===== src/rtl/hazard_unit_mc.sv =====
`default_nettype none
// ============================================================================
// Module   : hazard_unit_mc
// Purpose  : Forwarding, load-use, branch-flush and multi-cycle EX hold
//            control for the 5-stage RISC-V pipeline.
// Revision : 1.0 - initial release
// ============================================================================
module hazard_unit_mc #(
  parameter int REG_ADDR_W = 5,
  parameter int MC_LATENCY = 4,
  parameter int CNT_W      = $clog2(MC_LATENCY) + 1
) (
  input  logic                  clk,
  input  logic                  reset,
  input  logic [REG_ADDR_W-1:0] Rs1D,
  input  logic [REG_ADDR_W-1:0] Rs2D,
  input  logic [REG_ADDR_W-1:0] Rs1E,
  input  logic [REG_ADDR_W-1:0] Rs2E,
  input  logic [REG_ADDR_W-1:0] RdE,
  input  logic [REG_ADDR_W-1:0] RdM,
  input  logic [REG_ADDR_W-1:0] RdW,
  input  logic [1:0]            ResultSrcE,
  input  logic                  RegWriteM,
  input  logic                  RegWriteW,
  input  logic                  PCSrcE,
  input  logic                  MultiCycleE,
  output logic [1:0]            ForwardAE,
  output logic [1:0]            ForwardBE,
  output logic                  StallF,
  output logic                  StallD,
  output logic                  StallE,
  output logic                  FlushD,
  output logic                  FlushE,
  output logic                  FlushM,
  output logic                  McBusy,
  output logic                  McDoneE
);

  typedef enum logic [0:0] {
    ST_IDLE = 1'b0,
    ST_BUSY = 1'b1
  } state_t;

  localparam logic [1:0]       c_FWD_RD1     = 2'b00;
  localparam logic [1:0]       c_FWD_RESULTW = 2'b01;
  localparam logic [1:0]       c_FWD_ALUM    = 2'b10;
  localparam logic [1:0]       c_SRC_LOAD    = 2'b01;
  localparam bit               c_MC_STALLS   = (MC_LATENCY > 1);
  // The IDLE detection cycle is the first EX cycle, hence the -2 preload.
  localparam logic [CNT_W-1:0] c_CNT_LOAD    = (MC_LATENCY > 1) ? CNT_W'(MC_LATENCY - 2) : '0;

  state_t           r_state;
  state_t           w_stateNext;
  logic [CNT_W-1:0] r_cnt;
  logic [CNT_W-1:0] w_cntNext;
  logic             w_mcStall;
  logic             w_mcDone;
  logic             w_busy;
  logic             w_lwStall;
  logic [1:0]       w_fwdA;
  logic [1:0]       w_fwdB;

  function automatic logic [1:0] fwdSel(input logic [REG_ADDR_W-1:0] rs);
    if (RegWriteM && (RdM == rs) && (rs != '0))
      return c_FWD_ALUM;
    else if (RegWriteW && (RdW == rs) && (rs != '0))
      return c_FWD_RESULTW;
    else
      return c_FWD_RD1;
  endfunction

  always_ff @(posedge clk or negedge reset) begin
    if (!reset) begin
      r_state <= ST_IDLE;
      r_cnt   <= '0;
    end else begin
      r_state <= w_stateNext;
      r_cnt   <= w_cntNext;
    end
  end

  always_comb begin
    w_stateNext = r_state;
    w_cntNext   = r_cnt;
    w_mcStall   = 1'b0;
    w_mcDone    = 1'b0;
    case (r_state)
      ST_IDLE: begin
        if (MultiCycleE) begin
          if (c_MC_STALLS) begin
            w_mcStall   = 1'b1;
            w_stateNext = ST_BUSY;
            w_cntNext   = c_CNT_LOAD;
          end else begin
            w_mcDone = 1'b1;
          end
        end
      end
      ST_BUSY: begin
        if (r_cnt != '0) begin
          w_mcStall = 1'b1;
          w_cntNext = r_cnt - CNT_W'(1);
        end else begin
          w_mcDone    = 1'b1;
          w_stateNext = ST_IDLE;
        end
      end
      default: w_stateNext = ST_IDLE;
    endcase
  end

  assign w_busy    = (r_state == ST_BUSY);
  // A load hazard during BUSY belongs to an instruction already frozen in ID.
  assign w_lwStall = (ResultSrcE == c_SRC_LOAD) && ((Rs1D == RdE) || (Rs2D == RdE))
                     && (RdE != '0) && !w_busy;
  assign w_fwdA    = fwdSel(Rs1E);
  assign w_fwdB    = fwdSel(Rs2E);

  always_comb begin
    ForwardAE = 2'b00;
    ForwardBE = 2'b00;
    StallF    = 1'b0;
    StallD    = 1'b0;
    StallE    = 1'b0;
    FlushD    = 1'b0;
    FlushE    = 1'b0;
    FlushM    = 1'b0;
    McBusy    = 1'b0;
    McDoneE   = 1'b0;
    if (reset) begin
      ForwardAE = w_fwdA;
      ForwardBE = w_fwdB;
      StallF    = w_lwStall | w_mcStall;
      StallD    = w_lwStall | w_mcStall;
      StallE    = w_mcStall;
      FlushM    = w_mcStall;
      // A frozen EX op must not be flushed out from under itself.
      FlushE    = (w_lwStall | PCSrcE) & ~w_mcStall;
      FlushD    = PCSrcE & ~w_mcStall;
      McBusy    = w_busy;
      McDoneE   = w_mcDone;
    end
  end

endmodule
`default_nettype wire

===== config.mk =====
export PLATFORM = ihp-sg13g2
export DESIGN_NAME = hazard_unit_mc
export DESIGN_NICKNAME = d
export VERILOG_FILES = /design/src/rtl/hazard_unit_mc.sv
export SDC_FILE = /design/constraint.sdc
export NUM_CORES = 1
export LEC_CHECK = 0
export BUFFER_PORTS_ARGS = -buffer_cell sg13g2_buf_4
export CAP_MARGIN = 15
export CORE_AREA = 18 18 81 84
export DETAILED_ROUTE_END_ITERATION = 12
export DIE_AREA = 0 0 99 102
export PLACE_DENSITY = 0.56
export SYNTH_ARGS = -nofsm -noshare
export SYNTH_HDL_FRONTEND = slang
export SYNTH_SLANG_ARGS = --single-unit
export TNS_END_PERCENT = 100

===== constraint.sdc =====
create_clock -name clk -period 2.17 [get_ports clk]
set_input_delay 0.651 -clock clk [delete_from_list [all_inputs] [get_ports clk]]
set_output_delay 0.651 -clock clk [all_outputs]
set_load 0.005 [all_outputs]

==> results of run 1 <==
==> sequential cells by signal, indices dropped and copies added (netlist names) <==
register,count
r_state,1
r_cnt,3
==> per-stage QoR <==
| step | hold WS, ns | setup WS (ns) | total power (µW) | utilization |
|---|---|---|---|---|
| 2_1_floorplan | 0.2821 | 0.3722 | 246.9 | - |
| 3_3_place_gp | 0.2973 | 0.1556 | 369.3 | 0.4819 |
| 3_5_place_dp | 0.2986 | 0.1510 | 372.6 | 0.4819 |
| 4_1_cts | 0.3079 | 0.1509 | 419.2 | 0.4887 |
| 5_1_grt | 0.3400 | 0.08470 | 446.5 | 0.4887 |
| 6_report | 0.3070 | 0.1567 | 415.4 | 0.4887 |
==> cells in the final DEF, fill, tap and decap left out <==
cell type,n
nor2_1,7
buf_4,54
and3_1,1
a21oi_1,2
nor4_1,3
nand2_1,4
nor3_1,3
dfrbpq_1,4
xor2_1,14
buf_2,4
inv_1,3
nand2b_1,1
nor2_2,1
and2_1,4
a21o_1,2
a22oi_1,1
nor2b_2,2
nor4_2,4
nand4_1,5
nor2b_1,1
xnor2_1,16
nand3_1,4
o21ai_1,1
buf_1,1
==> layout make-up <==
| cell class | instances | area (µm²) | share of cell area |
|---|---|---|---|
| multi-input cells | 76 | 919.9 | 0.4694 |
| clock buffers | 3 | 27.22 | 0.01389 |
| inverters | 3 | 16.33 | 0.008333 |
| repair buffers | 56 | 800.2 | 0.4083 |
| flip-flops and latches | 4 | 196.0 | 0.1000 |
==> worst max path at each step <==
stage | startpoint | end | slack (ns)
3_5_place_dp | Rs1E[3] | ForwardAE[0] | 0.15
6_report | RdM[2] | ForwardAE[1] | 0.16
2_1_floorplan | RdE[0] | StallF | 0.37
4_1_cts | Rs1E[3] | ForwardAE[0] | 0.15
3_3_place_gp | Rs1E[3] | ForwardAE[0] | 0.16
5_1_grt | Rs2E[0] | ForwardBE[1] | 0.08
==> worst max-delay path: cells and delay by family <==
kind                      cells  cell delay [ns]
buffers and inverters         2             0.16
and+or+nand+nor               3             0.46
xor gates and xnor gates      1             0.09
==> report_power, final <==
part	switching (µW)	internal (µW)
combinational	90.7	125
clock	18.1	26.9
sequential	16.6	137
total	125	290
==> cells by family after synthesis <==
kind of cell,after synthesis,synth area share
AO/OA/AOI/OAI,6,0.05535
AND/OR/NAND/NOR,40,0.3671
XOR/XNOR,30,0.3798
flip-flops,4,0.1709
buffers and inverters,5,0.02690
==> metal layers <==
metal   up-vias  share of wire  global-route usage  routed length (µm)
Metal5        -              0                   0                   0
Metal4        0              0                   0                   0
Metal3        0           0.55             0.09699                1970
Metal2      304           0.45              0.1086                1622
Metal1      408              -                   -                   -
==> results.py, run 1 <==
metrics = {
    "run_status": {
        "status": "finished clean",
    },
    "final_layout": {
        "nNetsFinal": 187,
        "post-route-cell-area_um2": 1960,
        "area_growth_pct": 70.89,
        "drive_gt1_frac": 0.4577,
        "final_cell_count_no_fill": 142,
        "diodes": 0,
        "final.fill_count": 244,
    },
    "clock_network": {
        "cts.clk_slew.worst_paths_ns": 0.03,
        "clock_path_buffers": 2,
        "post-cts-setup-buffers": 0,
        "clock_sinks": 4,
        "cts_resized": 0,
        "cts_inserted_buffers": 3,
        "cts-root-buf": "buf_2",
        "cts_hold_buffers": 0,
        "clock_latency_ns": 0.13,
        "htree_levels": 1,
        "cts_tree": "done",
    },
    "global_routing": {
        "track_usage": 0.05131,
        "grt_pass1_vias": 832,
        "antenna_found_initial": 0,
        "grt_max_degree": 8,
        "grt_first_pass_wirelength_um": 5623,
        "grt-ovfl-total": 0,
    },
    "route": {
        "avgViaCountPerCell": 5.014,
        "wl_per_cell_um": 25.30,
        "postRouteAntennaNets": 0,
        "drtPass1Iterations": 4,
        "num_vias": 712,
        "routed_wl_um": 3593,
        "drtIter0Drc": 40,
        "drt_drc_violations_left": 0,
    },
    "sta": {
        "max_slew_margin": 0.9305,
        "rsz0062_at_grt": "false",
        "fin_skew_ns": 0.0001761,
        "finalSetupViolations": 0,
        "tns_ns": 0,
        "hold_viol": 0,
        "worst_slew_pin_slew_ns": 0.1742,
        "slew_violations": 0,
        "fmax_ghz": 0.4967,
        "period_share": 0.9278,
        "drv_fanout": 0,
        "fin_crit_ns": 2.013,
    },
    "die": {
        "initial_core_util": 0.2860,
        "num_tap_cells": 0,
        "core-area_um2": 4010,
        "ios": 55,
        "die_x_um": 99,
        "rows": 17,
        "die_h_um": 102,
        "dieArea_um2": 10100,
    },
    "synth": {
        "synthCells": 85,
        "syn_area_um2": 1147,
        "netlist.area_leader.share": 0.2025,
        "synth.net_count": 128,
        "yosysWarnings": 1,
        "synth.yosys.seq_area_share": 0.1709,
        "yosysMostFrequentCell": "xnor2_1",
        "yosys.area.top_type": "xnor2_1",
        "ys_top_cells_by_count": "xnor2_1 (16), xor2_1 (14), nor2_1 (7)",
        "syn_area_per_cell_um2": 13.49,
        "ys.flop_type": "dfrbpq_1",
        "synthTopCellsByArea": "xnor2_1 (20%), xor2_1 (18%), dfrbpq_1 (17%)",
        "ys_types": 22,
        "ys_seq_elements": 4,
    },
    "placed_design": {
        "placed_area_um2": 1932,
        "portBuffers": 54,
        "hpwl_um": 3370,
        "placedCellCount": 139,
        "place_congestion": 0.5336,
    },
    "worst_setup_path": {
        "endpoint_kind": "output pin",
        "path_class": "in2out",
        "crit_top_cell": "buf_4",
        "r2r_start": "r_cnt[0]",
        "slowest_delay_ns": 0.19,
        "ff2ff_setup_slack_ns": 1.42,
        "reg2regPathDepth": 5,
        "rr_endpoint": "r_cnt[0]",
        "cp_max_fo": 2,
        "worstSetupStartpointType": "primary input",
        "cp_slowest_cell": "nand4_1",
        "crit_chain": "buf_4, xnor2_1, nand4_1, nor4_2, and2_1, buf_4",
        "critPathArrivalTime_ns": 1.36,
        "critical_path_required_ns": 1.52,
    },
    "run": {
        "maxCapViolCount": 0,
    },
    "hold_path": {
        "whs_endpoint": "r_cnt[2]",
        "hold_class": "reg2reg",
        "whs_path_depth": 1,
        "min_from": "r_cnt[2]",
    },
    "power": {
        "peakVddDrop_v": 0.002455,
        "leakage_uw": 0.1431,
        "p_per_area_nw_per_um2": 212.0,
    },
}
(Power assumes the default switching activity.)
==> run 2, diff against run 1 <==
Settings changed: BUFFER_PORTS_ARGS -buffer_cell sg13g2_buf_4 to not set, DONT_BUFFER_PORTS set to 1, PLACE_DENSITY 0.56 to 0.39.
==> run 2 against run 1 <==
Register-to-register slack gained 0.02 ns; cell area shrank 41%; utilization shrank 20 points; combinational power shrank 50%; clock skew grew 0.0014 ns; sequential power is essentially flat; largest power group is now registers.
==> results.py, run 2 (synthesis gave the netlist of run 1 again) <==
metrics = {
    "run_status": {
        "status": "finished clean",
    },
    "worst_setup_path": {
        "ff2ff_setup_slack_ns": 1.44,
        "endpoint_kind": "output pin",
        "r2r_start": "r_cnt[0]",
        "crit_top_cell": "nor4_2",
        "critPathArrivalTime_ns": 1.21,
        "worstSetupStartpointType": "primary input",
        "crit_chain": "nor4_2, nor2b_2, nor4_2, nor4_1",
        "reg2regPathDepth": 5,
        "slowest_delay_ns": 0.24,
        "rr_endpoint": "r_cnt[0]",
        "path_class": "in2out",
        "critical_path_required_ns": 1.52,
        "cp_slowest_cell": "nor4_1",
        "cp_max_fo": 3,
    },
    "die": {
        "dieArea_um2": 10100,
        "initial_core_util": 0.2860,
        "core-area_um2": 4010,
        "die_h_um": 102,
        "num_tap_cells": 0,
        "die_x_um": 99,
        "ios": 55,
        "rows": 17,
    },
    "clock_network": {
        "cts_inserted_buffers": 3,
        "clock_path_buffers": 2,
        "clock_sinks": 4,
        "cts_resized": 0,
        "cts_hold_buffers": 0,
        "cts-root-buf": "buf_2",
        "cts.clk_slew.worst_paths_ns": 0.03,
        "cts_tree": "done",
        "htree_levels": 1,
        "post-cts-setup-buffers": 0,
        "clock_latency_ns": 0.13,
    },
    "final_layout": {
        "final_cell_count_no_fill": 86,
        "final_common_cell": "xnor2_1",
        "diodes": 0,
        "largest-register": "r_cnt",
        "top_regs": "r_cnt x3, r_state x1",
        "nNetsFinal": 131,
        "largest_reg_flops": 3,
        "drive_gt1_frac": 0.1163,
        "area_growth_pct": 1.107,
        "final.fill_count": 285,
        "fin_util": 0.2891,
        "layout_common_cells": "xnor2_1 (16), xor2_1 (14), nor2_1 (7)",
    },
    "power": {
        "power.share.sequential": 0.499,
        "p_per_area_nw_per_um2": 264.0,
        "clkPwrFrac": 0.147,
        "comb_power_share": 0.354,
        "p_int_uw": 215.2,
        "peakVddDrop_v": 0.001342,
        "p_switching_uw": 90.74,
        "p_sw_frac": 0.2964,
        "leakage_uw": 0.1792,
    },
    "route": {
        "routed_wl_um": 2897,
        "avgViaCountPerCell": 6.279,
        "drtIter0Drc": 29,
        "drt_drc_violations_left": 0,
        "drtPass1Iterations": 2,
        "wl_per_cell_um": 33.69,
        "postRouteAntennaNets": 0,
        "num_vias": 540,
    },
    "placed_design": {
        "portBuffers": 0,
        "placedCellCount": 83,
        "place_congestion": 0.5734,
        "hpwl_um": 2673,
        "pre_cts_slack_ns": 0.2893,
    },
    "sta": {
        "fin_skew_ns": 0.001619,
        "hold_viol": 0,
        "setup_ws_ns": 0.3083,
        "finalSetupViolations": 0,
        "rsz0062_at_grt": "false",
        "max_slew_margin": 0.9051,
        "period_share": 0.8579,
        "fin_crit_ns": 1.862,
        "drv_fanout": 0,
        "slew_violations": 0,
        "worst_slew_pin_slew_ns": 0.2379,
        "tns_ns": 0,
        "fmax_ghz": 0.5371,
    },
    "global_routing": {
        "antenna_found_initial": 0,
        "grt_first_pass_wirelength_um": 4377,
        "grt-ovfl-total": 0,
        "track_usage": 0.04151,
        "grt_max_degree": 14,
        "grt_pass1_vias": 609,
    },
    "hold_path": {
        "hold_class": "reg2reg",
        "whs_endpoint": "r_cnt[2]",
        "min_from": "r_cnt[2]",
        "whs_path_depth": 1,
    },
    "run": {
        "maxCapViolCount": 0,
    },
}
-- run 2: cell types whose count changed in the layout (fill, tap and decap cells not counted) --
cell   previous run  this run
buf_1             1         0
buf_4            54         0
buf_2             4         3
-- run 2: worst max-delay path by stage --
stage	start	to	slack, ns	depth (start not counted)
global placement	Rs1E[3]	ForwardAE[0]	0.30	4
global route	Rs1E[3]	ForwardAE[0]	0.23	4
detailed placement	Rs1E[3]	ForwardAE[0]	0.29	4
finish	Rs1E[3]	ForwardAE[0]	0.31	4
floorplan	RdE[0]	StallF	0.37	5
CTS	Rs1E[3]	ForwardAE[0]	0.29	4
-- run 2: routing by layer --
metal / track usage / wire (µm) / vias up
Metal1: - / - / 297
Metal2: 0.09591 / 1506 / 241
Metal3: 0.07209 / 1376 / 2
Metal4: 0 / 14 / 0
Metal5: 0 / 0 / -
-- run 2: cell type report --
class,count,area (µm²),share of cell area
clock buffers,3,27.22,0.02347
inverters,3,16.33,0.01408
multi-input cells,76,919.9,0.7934
flip-flops and latches,4,196.0,0.1690
-- run 2: worst max-delay path: cells and delay by family --
kind | cells | cell delay, ns
and+or+nand+nor | 4 | 0.55
-- run 2: power by group through the flow --
stage / clock [µW] / combinational, µW / sequential [µW]
after CTS: 45.7 / 111 / 153
after floorplan: 0 / 96.7 / 150
after global placement: 0 / 109 / 154
final: 44.9 / 108 / 153
after detailed placement: 0 / 111 / 153
after global routing: 52.3 / 126 / 155
-- run 2: per-stage QoR --
stage | area (µm²) | hold WS, ns | total power, µW
6_report | 1159 | 0.3130 | 306.1
5_1_grt | 1159 | 0.3277 | 333.5
4_1_cts | 1159 | 0.3125 | 309.5
3_5_place_dp | 1132 | 0.3041 | 264.5
3_3_place_gp | 1132 | 0.3039 | 263.3
2_1_floorplan | 1147 | 0.2821 | 246.9
==> run 3, diff against run 2 <==
Settings changed: PLACE_DENSITY 0.39 to 0.41.
Clock period 2.17 ns to 1.6 ns, I/O delays scaled along.
==> run 3 against run 2 <==
Flip-flop and latch count stayed put; total power is 37% higher; routed wire length up 2.7%; final cell count grew 2.3%; clock-buffer cell count unchanged; hold slack worse by 0.0057 ns; critical path type unchanged; largest power group unchanged.
==> results.py, run 3 (synthesis gave the netlist of run 1 again) <==
metrics = {
    "die": {
        "rows": 17,
        "ios": 55,
        "die_h_um": 102,
        "core-area_um2": 4010,
        "dieArea_um2": 10100,
        "num_tap_cells": 0,
        "die_x_um": 99,
        "initial_core_util": 0.2860,
    },
    "route": {
        "routed_wl_um": 2976,
        "wl_per_cell_um": 33.82,
        "avgViaCountPerCell": 6.330,
        "drt_drc_violations_left": 0,
        "postRouteAntennaNets": 0,
        "num_vias": 557,
        "drtPass1Iterations": 3,
        "drtIter0Drc": 22,
    },
    "sta": {
        "fmax_ghz": 0.6504,
        "finalSetupViolations": 0,
        "fin_skew_ns": 0.002780,
        "period_share": 0.9610,
        "tns_ns": 0,
        "fin_crit_ns": 1.538,
        "slew_violations": 0,
        "rsz0062_at_grt": "false",
        "max_slew_margin": 0.9350,
        "worst_slew_pin_slew_ns": 0.1631,
        "drv_fanout": 0,
        "hold_viol": 0,
    },
    "power": {
        "leakage_uw": 0.1796,
        "power.total_uw": 417.8,
        "p_per_area_nw_per_um2": 352.1,
        "peakVddDrop_v": 0.002108,
    },
    "worst_setup_path": {
        "critical_path_required_ns": 1.12,
        "critPathArrivalTime_ns": 1.06,
        "r2r_start": "r_cnt[0]",
        "startpoint": "Rs1E[3]",
        "endpoint_kind": "output pin",
        "cp_max_fo": 3,
        "worstSetupStartpointType": "primary input",
        "path_class": "in2out",
    },
    "global_routing": {
        "antenna_found_initial": 0,
        "grt_pass1_vias": 634,
        "grt-ovfl-total": 0,
        "grt_max_degree": 14,
        "track_usage": 0.04276,
        "grt_first_pass_wirelength_um": 4543,
    },
    "final_layout": {
        "final_common_cell": "xnor2_1",
        "nNetsFinal": 133,
        "final.fill_count": 276,
        "layout_common_cells": "xnor2_1 (16), xor2_1 (14), nor2_1 (7)",
        "top_regs": "r_cnt x3, r_state x1",
        "drive_gt1_frac": 0.1364,
        "largest-register": "r_cnt",
        "largest_reg_flops": 3,
        "post-route-cell-area_um2": 1187,
        "area_growth_pct": 3.481,
        "diodes": 0,
    },
    "placed_design": {
        "portBuffers": 0,
        "placed_area_um2": 1147,
        "hpwl_um": 2705,
        "place_congestion": 0.6076,
    },
    "hold_path": {
        "hold_class": "reg2reg",
        "min_from": "r_cnt[2]",
    },
    "clock_network": {
        "cts-root-buf": "buf_2",
        "htree_levels": 1,
        "clock_sinks": 4,
        "cts.clk_slew.worst_paths_ns": 0.03,
        "clock_latency_ns": 0.14,
        "clock_path_buffers": 2,
        "cts_inserted_buffers": 3,
        "cts_tree": "done",
    },
    "run_status": {
        "status": "finished clean",
    },
    "run": {
        "maxCapViolCount": 0,
    },
}
-- run 3: layout make-up --
class                   instances  area (µm²)  area share
multi-input cells              76       930.8      0.7844
flip-flops and latches          4       196.0      0.1651
clock buffers                   3       27.22     0.02294
repair buffers                  2       16.33     0.01376
inverters                       3       16.33     0.01376
-- run 3: repair_timing --
action | 4_1_cts | 5_1_grt
hold buffers | 0 | 0
endpoints found under the hold margin | 0 | 0
endpoints found under the setup margin | 0 | 1
resized for setup | 0 | 2
setup buffers | 0 | 0
-- run 3: power breakdown --
group	switching [µW]	internal, µW	total, µW
sequential	21.2	186	208
combinational	79.5	69.1	149
clock	24.9	36.5	61.6
-- run 3: path summary, 6_finish.rpt --
check / end / cells past startpoint / slack (ns)
worst max-delay path: ForwardAE[0] / 5 / 0.06
worst min-delay path: r_cnt[2] / 1 / 0.31
worst max register to register: r_cnt[0] / 5 / 0.86
worst min register to register: r_cnt[2] / 1 / 0.31
max in group asynchronous: r_state / 0 / 1.14
min in group asynchronous: r_cnt[2] / 0 / 0.44
-- run 3: stage by stage --
stage | setup WS, ns | instances | hold slack, ns | util
2_1_floorplan | 0.1442 | 85 | 0.2821 | -
3_3_place_gp | 0.04910 | 85 | 0.2991 | 0.2860
3_5_place_dp | 0.04212 | 85 | 0.2979 | 0.2860
4_1_cts | 0.04212 | 88 | 0.3091 | 0.2928
5_1_grt | 0.006057 | 88 | 0.3192 | 0.2959
6_report | 0.06243 | 88 | 0.3073 | 0.2959
-- run 3: critical path, cell delays in order --
cell     delay (ns)
nor4_2         0.12
nor2b_2        0.15
nor4_2         0.07
nor4_2         0.13
buf_2          0.11
-- run 3: metal layers --
layer | part of all wire | routed length (µm) | global-route usage | vias up
Metal1 | - | - | - | 301
Metal2 | 0.55 | 1634 | 0.1048 | 254
Metal3 | 0.45 | 1328 | 0.06949 | 2
Metal4 | 0.0044 | 13 | 0 | 0
Metal5 | 0 | 0 | 0 | -
